File: src/rtl/flptadder_normalize_pack.sv
// Normalization and packing stage of the 10-bit float adder.
// Takes the sign-magnitude mantissa sum and the aligned exponent, walks the
// leading one into the hidden-bit position one bit per cycle, then packs
// {sign, exp[4:0], frac[3:0]} with saturation on overflow and flush on underflow.
module flptadder_normalize_pack (
  input  logic       clk,
  input  logic       rst_n,
  input  logic       in_valid,
  output logic       in_ready,
  input  logic [6:0] signed_mantissa_sum,
  input  logic [4:0] exp_in,
  output logic       out_valid,
  input  logic       out_ready,
  output logic [9:0] result,
  output logic       out_ovf,
  output logic       out_unf
);

  typedef enum logic [1:0] {IDLE, NORM, DONE} state_t;

  state_t      state, state_nxt;
  logic        sign_r, sign_nxt;
  logic [5:0]  mag_r, mag_nxt;
  logic [4:0]  exp_r, exp_nxt;
  logic [9:0]  result_nxt;
  logic        ovf_nxt, unf_nxt;

  // Truncating pack: a carry drops the mantissa LSB and bumps the exponent,
  // otherwise bits [3:0] below the hidden one become the fraction.
  function automatic logic [9:0] pack_trunc(input logic       s,
                                            input logic [4:0] e,
                                            input logic [5:0] m,
                                            input logic       carry);
    logic [4:0] e_inc;
    e_inc = e + 5'd1;
    if (carry) return {s, e_inc, m[4:1]};
    else       return {s, e, m[3:0]};
  endfunction

  // Largest representable magnitude with the operand sign kept.
  function automatic logic [9:0] saturate(input logic s);
    return {s, 5'h1F, 4'hF};
  endfunction

  assign in_ready  = (state == IDLE);
  assign out_valid = (state == DONE);

  // Next-state, datapath and packing decisions for the current state.
  always_comb begin
    state_nxt  = state;
    sign_nxt   = sign_r;
    mag_nxt    = mag_r;
    exp_nxt    = exp_r;
    result_nxt = result;
    ovf_nxt    = out_ovf;
    unf_nxt    = out_unf;
    case (state)
      IDLE: begin
        if (in_valid) begin
          sign_nxt  = signed_mantissa_sum[6];
          mag_nxt   = signed_mantissa_sum[5:0];
          exp_nxt   = exp_in;
          state_nxt = NORM;
        end
      end
      NORM: begin
        if (mag_r == 6'd0 || exp_r == 5'd0) begin
          // Zero operand or zero sum: positive zero, no flags.
          result_nxt = 10'h000;
          ovf_nxt    = 1'b0;
          unf_nxt    = 1'b0;
          state_nxt  = DONE;
        end else if (mag_r[5] && exp_r == 5'h1F) begin
          result_nxt = saturate(sign_r);
          ovf_nxt    = 1'b1;
          unf_nxt    = 1'b0;
          state_nxt  = DONE;
        end else if (mag_r[5] || mag_r[4]) begin
          result_nxt = pack_trunc(sign_r, exp_r, mag_r, mag_r[5]);
          ovf_nxt    = 1'b0;
          unf_nxt    = 1'b0;
          state_nxt  = DONE;
        end else if (exp_r == 5'd1) begin
          // Another left shift would need exponent 0: flush to zero.
          result_nxt = 10'h000;
          ovf_nxt    = 1'b0;
          unf_nxt    = 1'b1;
          state_nxt  = DONE;
        end else begin
          mag_nxt = {mag_r[4:0], 1'b0};
          exp_nxt = exp_r - 5'd1;
        end
      end
      DONE: begin
        if (out_ready) state_nxt = IDLE;
      end
      default: state_nxt = IDLE;
    endcase
  end

  // State, working mantissa/exponent and registered outputs.
  always_ff @(posedge clk or negedge rst_n) begin
    if (!rst_n) begin
      state   <= IDLE;
      sign_r  <= 1'b0;
      mag_r   <= 6'd0;
      exp_r   <= 5'd0;
      result  <= 10'h000;
      out_ovf <= 1'b0;
      out_unf <= 1'b0;
    end else begin
      state   <= state_nxt;
      sign_r  <= sign_nxt;
      mag_r   <= mag_nxt;
      exp_r   <= exp_nxt;
      result  <= result_nxt;
      out_ovf <= ovf_nxt;
      out_unf <= unf_nxt;
    end
  end

endmodule

File: config.mk
export PLATFORM = asap7
export DESIGN_NAME = flptadder_normalize_pack
export DESIGN_NICKNAME = d
export VERILOG_FILES = /design/src/rtl/flptadder_normalize_pack.sv
export SDC_FILE = /design/constraint.sdc
export NUM_CORES = 1
export LEC_CHECK = 0
export BUFFER_PORTS_ARGS = -buffer_cell BUFx2_ASAP7_75t_R
export CORE_MARGIN = 0.5
export CORE_UTILIZATION = 40
export CORNER = WC
export DETAILED_ROUTE_END_ITERATION = 8
export GPL_TIMING_DRIVEN = 0
export PLACE_DENSITY_LB_ADDON = 0.3
export SYNTH_ARGS = -nofsm -noshare
export SYNTH_HDL_FRONTEND = slang
export SYNTH_SLANG_ARGS = --single-unit
File: constraint.sdc
# times in ps, capacitances in fF
create_clock -name clk -period 652 [get_ports clk]
set_clock_uncertainty 20 [all_clocks]
set_input_delay 195.6 -clock clk [delete_from_list [all_inputs] [get_ports clk]]
set_output_delay 195.6 -clock clk [all_outputs]
set_load 3 [all_outputs]
==> results of run 1 <==
worst register-to-register path: stages, from the launching register on:
cell	delay, ps
DFFASRHQNx1	137
AND4x2	60
OR3x1	64
OA211x2	67
BUFx6f	36
AOI22x1	24
area by class of cell:
cell class	instances	area, um^2
repair buffers	29	2.11
tie cells	26	1.14
clock buffers	3	0.219
inverters	30	1.31
flip-flops and latches	26	9.86
multi-input cells	103	11.3
plain buffers	12	1.22
well taps	56	1.63
fillers	344	28.8
state kept, by name, indices dropped and copies added, names as in the netlist:
| name | flops |
|---|---|
| out_unf | 1 |
| exp_r | 5 |
| result | 10 |
| sign_r | 1 |
| mag_r | 6 |
| state | 2 |
| out_ovf | 1 |
metrics by stage:
| step | total power [mW] | utilization, % | std cells |
|---|---|---|---|
| final | 0.234 | 50.0 | 285 |
| after floorplan | 0.197 | - | 197 |
| after detailed placement | 0.221 | 49.6 | 282 |
| after global placement | 0.220 | 49.6 | 282 |
| after CTS | 0.235 | 50.0 | 285 |
| after global routing | 0.243 | 50.0 | 285 |
power groups by stage:
stage / clock network, mW / logic [mW] / registers (mW)
3_5_place_dp: 0 / 0.142 / 0.0789
4_1_cts: 0.0148 / 0.142 / 0.0777
5_1_grt: 0.0157 / 0.149 / 0.0790
3_3_place_gp: 0 / 0.141 / 0.0788
6_report: 0.0144 / 0.141 / 0.0777
2_1_floorplan: 0 / 0.120 / 0.0764
layout by cell type (no fill, tap or decap), drive strengths merged:
master / n
DFFASRHQN: 26
AND4: 6
XOR2: 1
OA21: 3
TIEHI: 26
AOI21: 10
NAND2: 12
OA211: 8
AO21: 13
NOR2: 4
AO22: 2
BUF: 44
AO32: 2
OR2: 2
AND2: 3
AND3: 8
XNOR2: 3
AOI22: 12
OAI21: 3
OR3: 2
AO221: 5
INV: 30
OR4: 3
OAI22: 1
cell families (layout without fill, tap and decap cells):
kind of cell | after synthesis | count (layout)
flip-flops | 26 | 26
buffers and inverters | 42 | 74
other | 1 | 26
AND/OR/NAND/NOR | 40 | 40
XOR/XNOR | 4 | 4
AO/OA/AOI/OAI | 59 | 59
worst paths after layout:
kind | cells after the start | slack [ps] | from | endpoint
setup / recovery | 3 | 118 | state[1] | out_valid
hold / removal | 1 | 62 | out_ovf | out_ovf
setup reg to reg | 5 | 216 | exp_r[3] | result[0]
hold reg to reg | 1 | 62 | out_ovf | out_ovf
max in group asynchronous | 1 | 449 | rst_n | result[0]
min in group asynchronous | 1 | 120 | rst_n | state[0]
layer usage:
layer / up-vias / track usage, %
M1: 685 / -
M2: 962 / 17.6
M3: 62 / 15.6
M4: 16 / 1.73
M5: 0 / 2.09
M6: 0 / 0
M7: - / 0
==> results.sh, run 1 <==
export IMPL_outcome="finished clean"
export IMPL_grt_max_degree=27
export IMPL_synth_ff_type="DFFASRHQNx1"
export IMPL_synth_adder_area_share_pct=0
export IMPL_start_kind="flip-flop"
export IMPL_synthXorXnorAreaFrac_pct=2.70
export IMPL_drt_total_wl_um=438
export IMPL_synth_compound_area_share_pct=29.5
export IMPL_num_antenna_cells=0
export IMPL_hpwlAfterDp_um=326
export IMPL_cts_buffers=3
export IMPL_synth_most_common_cell="INVx1"
export IMPL_antenna_left=0
export IMPL_path_buf_inv=2
export IMPL_dp_worst_setup_slack_ps=218
export IMPL_drive_gt1_share_pct=28.4
export IMPL_synth_comb_area_leader="compound AO/OA/AOI/OAI gates"
export IMPL_ys_seq_area_share_pct=41.5
export IMPL_p_switching_mw=0.101
export IMPL_wl_m3_um=220
export IMPL_synthTopCellsByArea="DFFASRHQNx1 42%, AOI22x1 7.4%, INVx1 5.5%"
export IMPL_die_h_um=8.70
export IMPL_clk_path_buf_depth=2
export IMPL_setup_slack_ps=118
export IMPL_highest_layer="M5"
export IMPL_tightest_slew_ps=178
export IMPL_crit_required_ps=436
export IMPL_clk_pin_slew_ps=64
export IMPL_htreeDepth=1
export IMPL_dr_wl_m4_um=23
export IMPL_drt_initial_drc_count=29
export IMPL_end_kind="primary output"
export IMPL_relSlewSlack_pct=44.4
export IMPL_comb_power_share_pct=60.6
export IMPL_synth_top_area_share_pct=41.5
export IMPL_irDropWorstVdd_mv=1.36
export IMPL_power_density_nw_per_um2=8110
export IMPL_cts_hold_buf=0
export IMPL_clock_sinks=26
export IMPL_synth_area_um2=23.7
export IMPL_avgSynthCellArea_um2=0.138
export IMPL_worstPathCellList="INVx1, AND2x2, BUFx2"
export IMPL_crit_slowest_cell="DFFASRHQNx1"
export IMPL_die_w_um=8.70
export IMPL_placed_cell_area_um2=28.6
export IMPL_slew_viol_final=0
export IMPL_start_util_pct=41.2
export IMPL_detail_route_first_pass_iterations=4
export IMPL_rows=28
export IMPL_cts_root_buf="BUFx2"
export IMPL_port_buffers=29
export IMPL_hold_violations=0
export IMPL_dieArea_um2=75.7
export IMPL_track_usage_pct=7.62
export IMPL_via_count=1725
export IMPL_maxCapViolations=0
export IMPL_fin_setup_tns_ps=0
export IMPL_core_um2=57.6
export IMPL_rsz0062_at_grt="false"
export IMPL_wl_m2_um=185
export IMPL_grt_pass1_vias=1627
export IMPL_async_flop_share_pct=100
export IMPL_fmax_ghz=1.87
export IMPL_synth_distinct_cells=28
export IMPL_cts_setup_buffers=0
export IMPL_hp_class="flip-flop to flip-flop"
export IMPL_netlist_top_cells_count="30 x INVx1, 26 x DFFASRHQNx1, 13 x AO21x1"
export IMPL_critical_path_arrival_ps=318
export IMPL_area_growth_pct=21.3
export IMPL_post_cts_resized=0
export IMPL_stdcell_area_um2=28.8
export IMPL_yosysTopAreaCell="DFFASRHQNx1"
export IMPL_whs_ps=61.5
export IMPL_p_sw_share_pct=43.3
export IMPL_yosys_area_share_simple_pct=15.4
export IMPL_via_per_inst=6.05
export IMPL_min_period_over_period_pct=81.9
export IMPL_setup_viol=0
export IMPL_clock_power_share_pct=6.1
export IMPL_wire_per_inst_um=1.54
export IMPL_criticalPathCategory="flip-flop to primary output"
export IMPL_seqPwrFrac_pct=33.3
export IMPL_grt_pass1_wl_um=742
export IMPL_syn_inst=172
export IMPL_crit_fanout=6
export IMPL_period_minus_slack_ps=534
export IMPL_ys_seq_elements=26
export IMPL_ios=30
export IMPL_drc=0
export IMPL_tritoncts="built"
export IMPL_yosys_warnings=1
export IMPL_gp_congestion=0.483
export IMPL_intPower_mw=0.132
export IMPL_overflow=0
export IMPL_cp_top_family="flip-flops"
export IMPL_nNetsFinal=247
export IMPL_cpPeakStageDelay_ps=111
export IMPL_clkLatencyLatePin_ps=75
export IMPL_p_leak_nw=247
No activity file was read; power rests on OpenSTA's default activity.
==> run 2, diff against run 1 <==
--- a/config.mk
+++ b/config.mk
@@ -5,6 +5,7 @@
 export SDC_FILE = /design/constraint.sdc
 export NUM_CORES = 1
 export LEC_CHECK = 0
+export ABC_AREA = 1
 export BUFFER_PORTS_ARGS = -buffer_cell BUFx2_ASAP7_75t_R
 export CORE_MARGIN = 0.5
 export CORE_UTILIZATION = 40
==> constraint.sdc (replaced) <==
# times in ps, capacitances in fF
create_clock -name clk -period 510 [get_ports clk]
set_clock_uncertainty 20 [all_clocks]
set_input_delay 153 -clock clk [delete_from_list [all_inputs] [get_ports clk]]
set_output_delay 153 -clock clk [all_outputs]
set_load 3 [all_outputs]
==> run 2 against run 1 <==
- sequential power rose by 28%
- worst hold slack better by 0.33 ps
- utilization shrank 1.3 points
- setup slack got worse by 90 ps
- area after synthesis increased by 14%
- combinational power rose by 71%
- die area increased by 12%
- global-route usage fell by 0.82 points
- register-to-register slack worse by 190 ps
==> results.sh, run 2 <==
export IMPL_clk_pin_slew_ps=66
export IMPL_start_util_pct=40.8
export IMPL_detail_route_first_pass_iterations=2
export IMPL_syn_inst=201
export IMPL_wl_m3_um=206
export IMPL_dieArea_um2=84.8
export IMPL_drc=0
export IMPL_drive_gt1_share_pct=32.2
export IMPL_post_cts_resized=0
export IMPL_power_total_mw=0.358
export IMPL_overflow=0
export IMPL_cts_root_buf="BUFx2"
export IMPL_cts_setup_buffers=0
export IMPL_wire_per_inst_um=1.34
export IMPL_synth_top_area_share_pct=36.6
export IMPL_htreeDepth=1
export IMPL_start_kind="flip-flop"
export IMPL_relSlewSlack_pct=42.3
export IMPL_ios=30
export IMPL_gp_congestion=0.511
export IMPL_min_period_over_period_pct=94.5
export IMPL_area_growth_pct=19.3
export IMPL_synth_ff_type="DFFASRHQNx1"
export IMPL_fin_setup_tns_ps=0
export IMPL_yosys_area_share_simple_pct=30.1
export IMPL_synth_most_common_cell="INVx1"
export IMPL_track_usage_pct=6.79
export IMPL_power_density_nw_per_um2=11100
export IMPL_drt_total_wl_um=425
export IMPL_hpwlAfterDp_um=339
export IMPL_ys_seq_area_share_pct=36.6
export IMPL_criticalPathCategory="flip-flop to primary output"
export IMPL_netlist_top_cells_count="32 x INVx1, 26 x DFFASRHQNx1, 19 x NAND2x1, 19 x NOR2x2, 18 x NOR2x1"
export IMPL_rsz0062_at_grt="false"
export IMPL_grt_max_degree=27
export IMPL_async_flop_share_pct=100
export IMPL_synth_distinct_cells=28
export IMPL_avgSynthCellArea_um2=0.134
export IMPL_synth_compound_area_share_pct=21.9
export IMPL_num_antenna_cells=0
export IMPL_dr_wl_m4_um=26
export IMPL_via_per_inst=5.45
export IMPL_synthTopCellsByArea="DFFASRHQNx1 37%, NOR2x2 10%, NAND2x1 6.2%"
export IMPL_grt_pass1_wl_um=753
export IMPL_cts_hold_buf=0
export IMPL_core_um2=66.0
export IMPL_synth_comb_area_leader="simple AND/OR/NAND/NOR gates"
export IMPL_crit_required_ps=337
export IMPL_tightest_slew_ps=185
export IMPL_hp_class="flip-flop to flip-flop"
export IMPL_fmax_ghz=2.07
export IMPL_clock_sinks=26
export IMPL_ys_seq_elements=26
export IMPL_synth_area_um2=27.0
export IMPL_crit_fanout=6
export IMPL_critical_path_arrival_ps=309
export IMPL_most_common_layout_cells="33 x BUFx2, 31 x INVx1, 26 x DFFASRHQNx1, 26 x TIEHIx1"
export IMPL_top_regs="result x10, mag_r x6, exp_r x5"
export IMPL_drt_initial_drc_count=5
export IMPL_yosysTopAreaCell="DFFASRHQNx1"
export IMPL_final_common_cell="BUFx2"
export IMPL_synthXorXnorAreaFrac_pct=1.78
export IMPL_irDropWorstVdd_mv=2.32
export IMPL_wl_m2_um=186
export IMPL_outcome="finished clean"
export IMPL_via_count=1734
export IMPL_largest_register="result"
export IMPL_tritoncts="built"
export IMPL_clkLatencyLatePin_ps=74
export IMPL_antenna_left=0
export IMPL_setup_viol=0
export IMPL_clk_path_buf_depth=2
export IMPL_port_buffers=29
export IMPL_cts_buffers=3
export IMPL_hold_violations=0
export IMPL_yosys_warnings=1
export IMPL_slew_viol_final=0
export IMPL_end_kind="primary output"
export IMPL_largest_register_ffs=10
export IMPL_nNetsFinal=276
export IMPL_synth_adder_area_share_pct=0
export IMPL_p_leak_nw=294
export IMPL_die_h_um=9.21
export IMPL_grt_pass1_vias=1609
export IMPL_rows=30
export IMPL_die_w_um=9.21
export IMPL_period_minus_slack_ps=482
export IMPL_maxCapViolations=0
run 2: worst paths after layout:
path / start / to / slack (ps) / cells past startpoint
worst max-delay path: state[0] / out_valid / 28 / 3
worst min-delay path: out_unf / out_unf / 62 / 1
worst max register to register: exp_r[0] / mag_r[4] / 31 / 6
worst min register to register: out_unf / out_unf / 62 / 1
max in group asynchronous: rst_n / out_ovf / 345 / 1
min in group asynchronous: rst_n / mag_r[0] / 80 / 1
run 2: stage by stage:
stage | area (um^2) | util (%) | hold slack [ps] | std cells | setup slack (ps)
final | 32.1 | 48.7 | 61.9 | 318 | 28.0
after global routing | 32.1 | 48.7 | 66.9 | 318 | 14.6
after CTS | 32.1 | 48.7 | 62.8 | 318 | 3.27
after detailed placement | 31.9 | 48.3 | 64.9 | 315 | 42.0
after global placement | 31.9 | 48.3 | 64.4 | 315 | 39.0
after floorplan | 28.1 | - | 60.8 | 226 | 76.4
run 2: cell type report:
cell class,count,area (um^2)
repair buffers,29,2.11
flip-flops and latches,26,9.86
fillers,384,33.9
tie cells,26,1.14
well taps,60,1.75
multi-input cells,131,14.5
clock buffers,3,0.219
inverters,35,1.59
plain buffers,8,0.977
run 2: kinds of logic (layout without fill, tap and decap cells):
family / count (synthesis) / in the layout
compound gates: 53 / 53
xor+xnor: 3 / 3
buf+inv: 43 / 75
flops: 26 / 26
other cells: 1 / 26
simple gates: 75 / 75
run 2: routing by layer:
metal / up-vias / share of wire (%) / global-route usage, %
M1: 715 / - / -
M2: 933 / 44 / 17.3
M6: 0 / 0 / 0
M4: 13 / 6.1 / 1.72
M7: - / 0 / 0
M3: 73 / 48 / 12.9
M5: 0 / 1.4 / 1.24
run 2: power by group:
group          switching (mW)  internal, mW  total [mW]  leakage (nW)
clock network          0.0135       0.00479      0.0183          2.83
registers              0.0173        0.0819      0.0993          63.0
logic                   0.136         0.104       0.241           228
run 2: critical path: stages (launching register included):
cell	delay, ps
DFFASRHQNx1	128
INVx2	41
NOR2x1	26
BUFx2	40
==> run 3, diff against run 2 <==
--- a/config.mk
+++ b/config.mk
@@ -11,7 +11,6 @@
 export CORE_UTILIZATION = 40
 export CORNER = WC
 export DETAILED_ROUTE_END_ITERATION = 8
-export GPL_TIMING_DRIVEN = 0
 export PLACE_DENSITY_LB_ADDON = 0.3
 export SYNTH_ARGS = -nofsm -noshare
 export SYNTH_HDL_FRONTEND = slang
==> run 3 against run 2 <==
- highest routed layer unchanged
- clock power grew 34%
- setup slack lost 1.9 ps
- non-clock buffer count grew 2
- worst hold slack gained 0.48 ps
==> results.sh, run 3 (synthesized netlist as in run 2, its figures left out) <==
export IMPL_outcome="finished clean"
export IMPL_cpPeakStageDelay_ps=108
export IMPL_cp_top_family="flip-flops"
export IMPL_rsz0062_at_grt="false"
export IMPL_crit_required_ps=337
export IMPL_htreeDepth=1
export IMPL_power_density_nw_per_um2=11200
export IMPL_hp_class="flip-flop to flip-flop"
export IMPL_via_per_inst=5.48
export IMPL_period_minus_slack_ps=484
export IMPL_rows=30
export IMPL_hpwlAfterDp_um=339
export IMPL_post_cts_resized=0
export IMPL_end_kind="primary output"
export IMPL_track_usage_pct=6.89
export IMPL_finalNonFillerCells=321
export IMPL_clk_path_buf_depth=2
export IMPL_irDropWorstVdd_mv=2.35
export IMPL_fin_setup_tns_ps=0
export IMPL_ios=30
export IMPL_placed_cell_area_um2=31.7
export IMPL_stdcell_area_um2=32.2
export IMPL_port_buffers=29
export IMPL_path_buf_inv=2
export IMPL_gp_congestion=0.507
export IMPL_clk_pin_slew_ps=71
export IMPL_start_util_pct=40.8
export IMPL_cts_buffers=3
export IMPL_grt_max_degree=27
export IMPL_via_count=1759
export IMPL_min_period_over_period_pct=94.9
export IMPL_drc=0
export IMPL_grt_pass1_vias=1700
export IMPL_final_common_cell="BUFx2"
export IMPL_largest_register="result"
export IMPL_largest_register_ffs=10
export IMPL_min_delay_path_depth=1
export IMPL_die_w_um=9.21
export IMPL_clkLatencyLatePin_ps=76
export IMPL_cpMostUsedCell="BUFx2"
export IMPL_setup_viol=0
export IMPL_nNetsFinal=278
export IMPL_wire_per_inst_um=1.34
export IMPL_maxCapViolations=0
export IMPL_tightest_slew_ps=177
export IMPL_num_antenna_cells=0
export IMPL_critical_path_arrival_ps=311
export IMPL_top_regs="result x10, mag_r x6, exp_r x5"
export IMPL_clock_sinks=26
export IMPL_relSlewSlack_pct=44.7
export IMPL_start_kind="flip-flop"
export IMPL_cts_root_buf="BUFx2"
export IMPL_dieArea_um2=84.8
export IMPL_core_um2=66.0
export IMPL_tritoncts="built"
export IMPL_hold_violations=0
export IMPL_criticalPathCategory="flip-flop to primary output"
export IMPL_antenna_left=0
export IMPL_area_growth_pct=19.4
export IMPL_r2r_cells=8
export IMPL_crit_fanout=7
export IMPL_fmax_ghz=2.07
export IMPL_fill_cells=380
export IMPL_drt_initial_drc_count=55
export IMPL_drt_total_wl_um=430
export IMPL_slew_viol_final=0
export IMPL_overflow=0
export IMPL_drive_gt1_share_pct=32.6
export IMPL_crit_slowest_cell="DFFASRHQNx1"
export IMPL_worstPathCellList="BUFx2, AND2x2, BUFx2"
export IMPL_grt_pass1_wl_um=764
export IMPL_p_leak_nw=290
export IMPL_post_place_cells=316
export IMPL_detail_route_first_pass_iterations=2
export IMPL_worst_path_stages=3
export IMPL_die_h_um=9.21
export IMPL_most_common_layout_cells="40 x BUFx2, 32 x INVx1, 26 x DFFASRHQNx1, 26 x TIEHIx1"
==> run 3: what timing repair did <==
| item | CTS | global route |
|---|---|---|
| hold buffers | 0 | 0 |
| setup buffers | 0 | 1 |
| setup endpoints to repair | 0 | 1 |
==> run 3: final timing paths <==
path,startpoint,end,slack [ps]
max,state[1],in_ready,26
min,out_unf,out_unf,62
max reg2reg,exp_r[0],exp_r[4],32
min reg2reg,out_unf,out_unf,62
max in group asynchronous,rst_n,result[3],352
min in group asynchronous,rst_n,mag_r[2],75
==> run 3: power breakdown <==
| part | internal, mW | switching, mW |
|---|---|---|
| clock network | 0.00995 | 0.0146 |
| logic | 0.100 | 0.137 |
| registers | 0.0819 | 0.0165 |
==> run 3: through the flow <==
step / hold slack [ps] / power, mW / util [%] / setup slack, ps
2_1_floorplan: 60.8 / 0.310 / - / 76.4
3_3_place_gp: 64.7 / 0.338 / 48.0 / 47.0
3_5_place_dp: 65.3 / 0.338 / 48.0 / 37.6
4_1_cts: 63.1 / 0.362 / 48.6 / 1.88
5_1_grt: 66.1 / 0.378 / 48.7 / 11.0
6_report: 62.3 / 0.360 / 48.7 / 26.1
==> run 3: area by class of cell <==
type | count | area (um^2) | share of cell area, %
multi-input cells | 131 | 14.5 | 45.1
flip-flops and latches | 26 | 9.86 | 30.6
repair buffers | 39 | 2.96 | 9.20
well taps | 60 | 1.75 | 5.44
inverters | 35 | 1.57 | 4.89
tie cells | 26 | 1.14 | 3.53
clock buffers | 4 | 0.394 | 1.22
==> run 3: per-layer routing <==
layer  GRT usage (%)  wire (um)
M7                 0          0
M6                 0          0
M5              1.29          4
M4              1.81         32
M3              13.2        207
M2              17.3        186
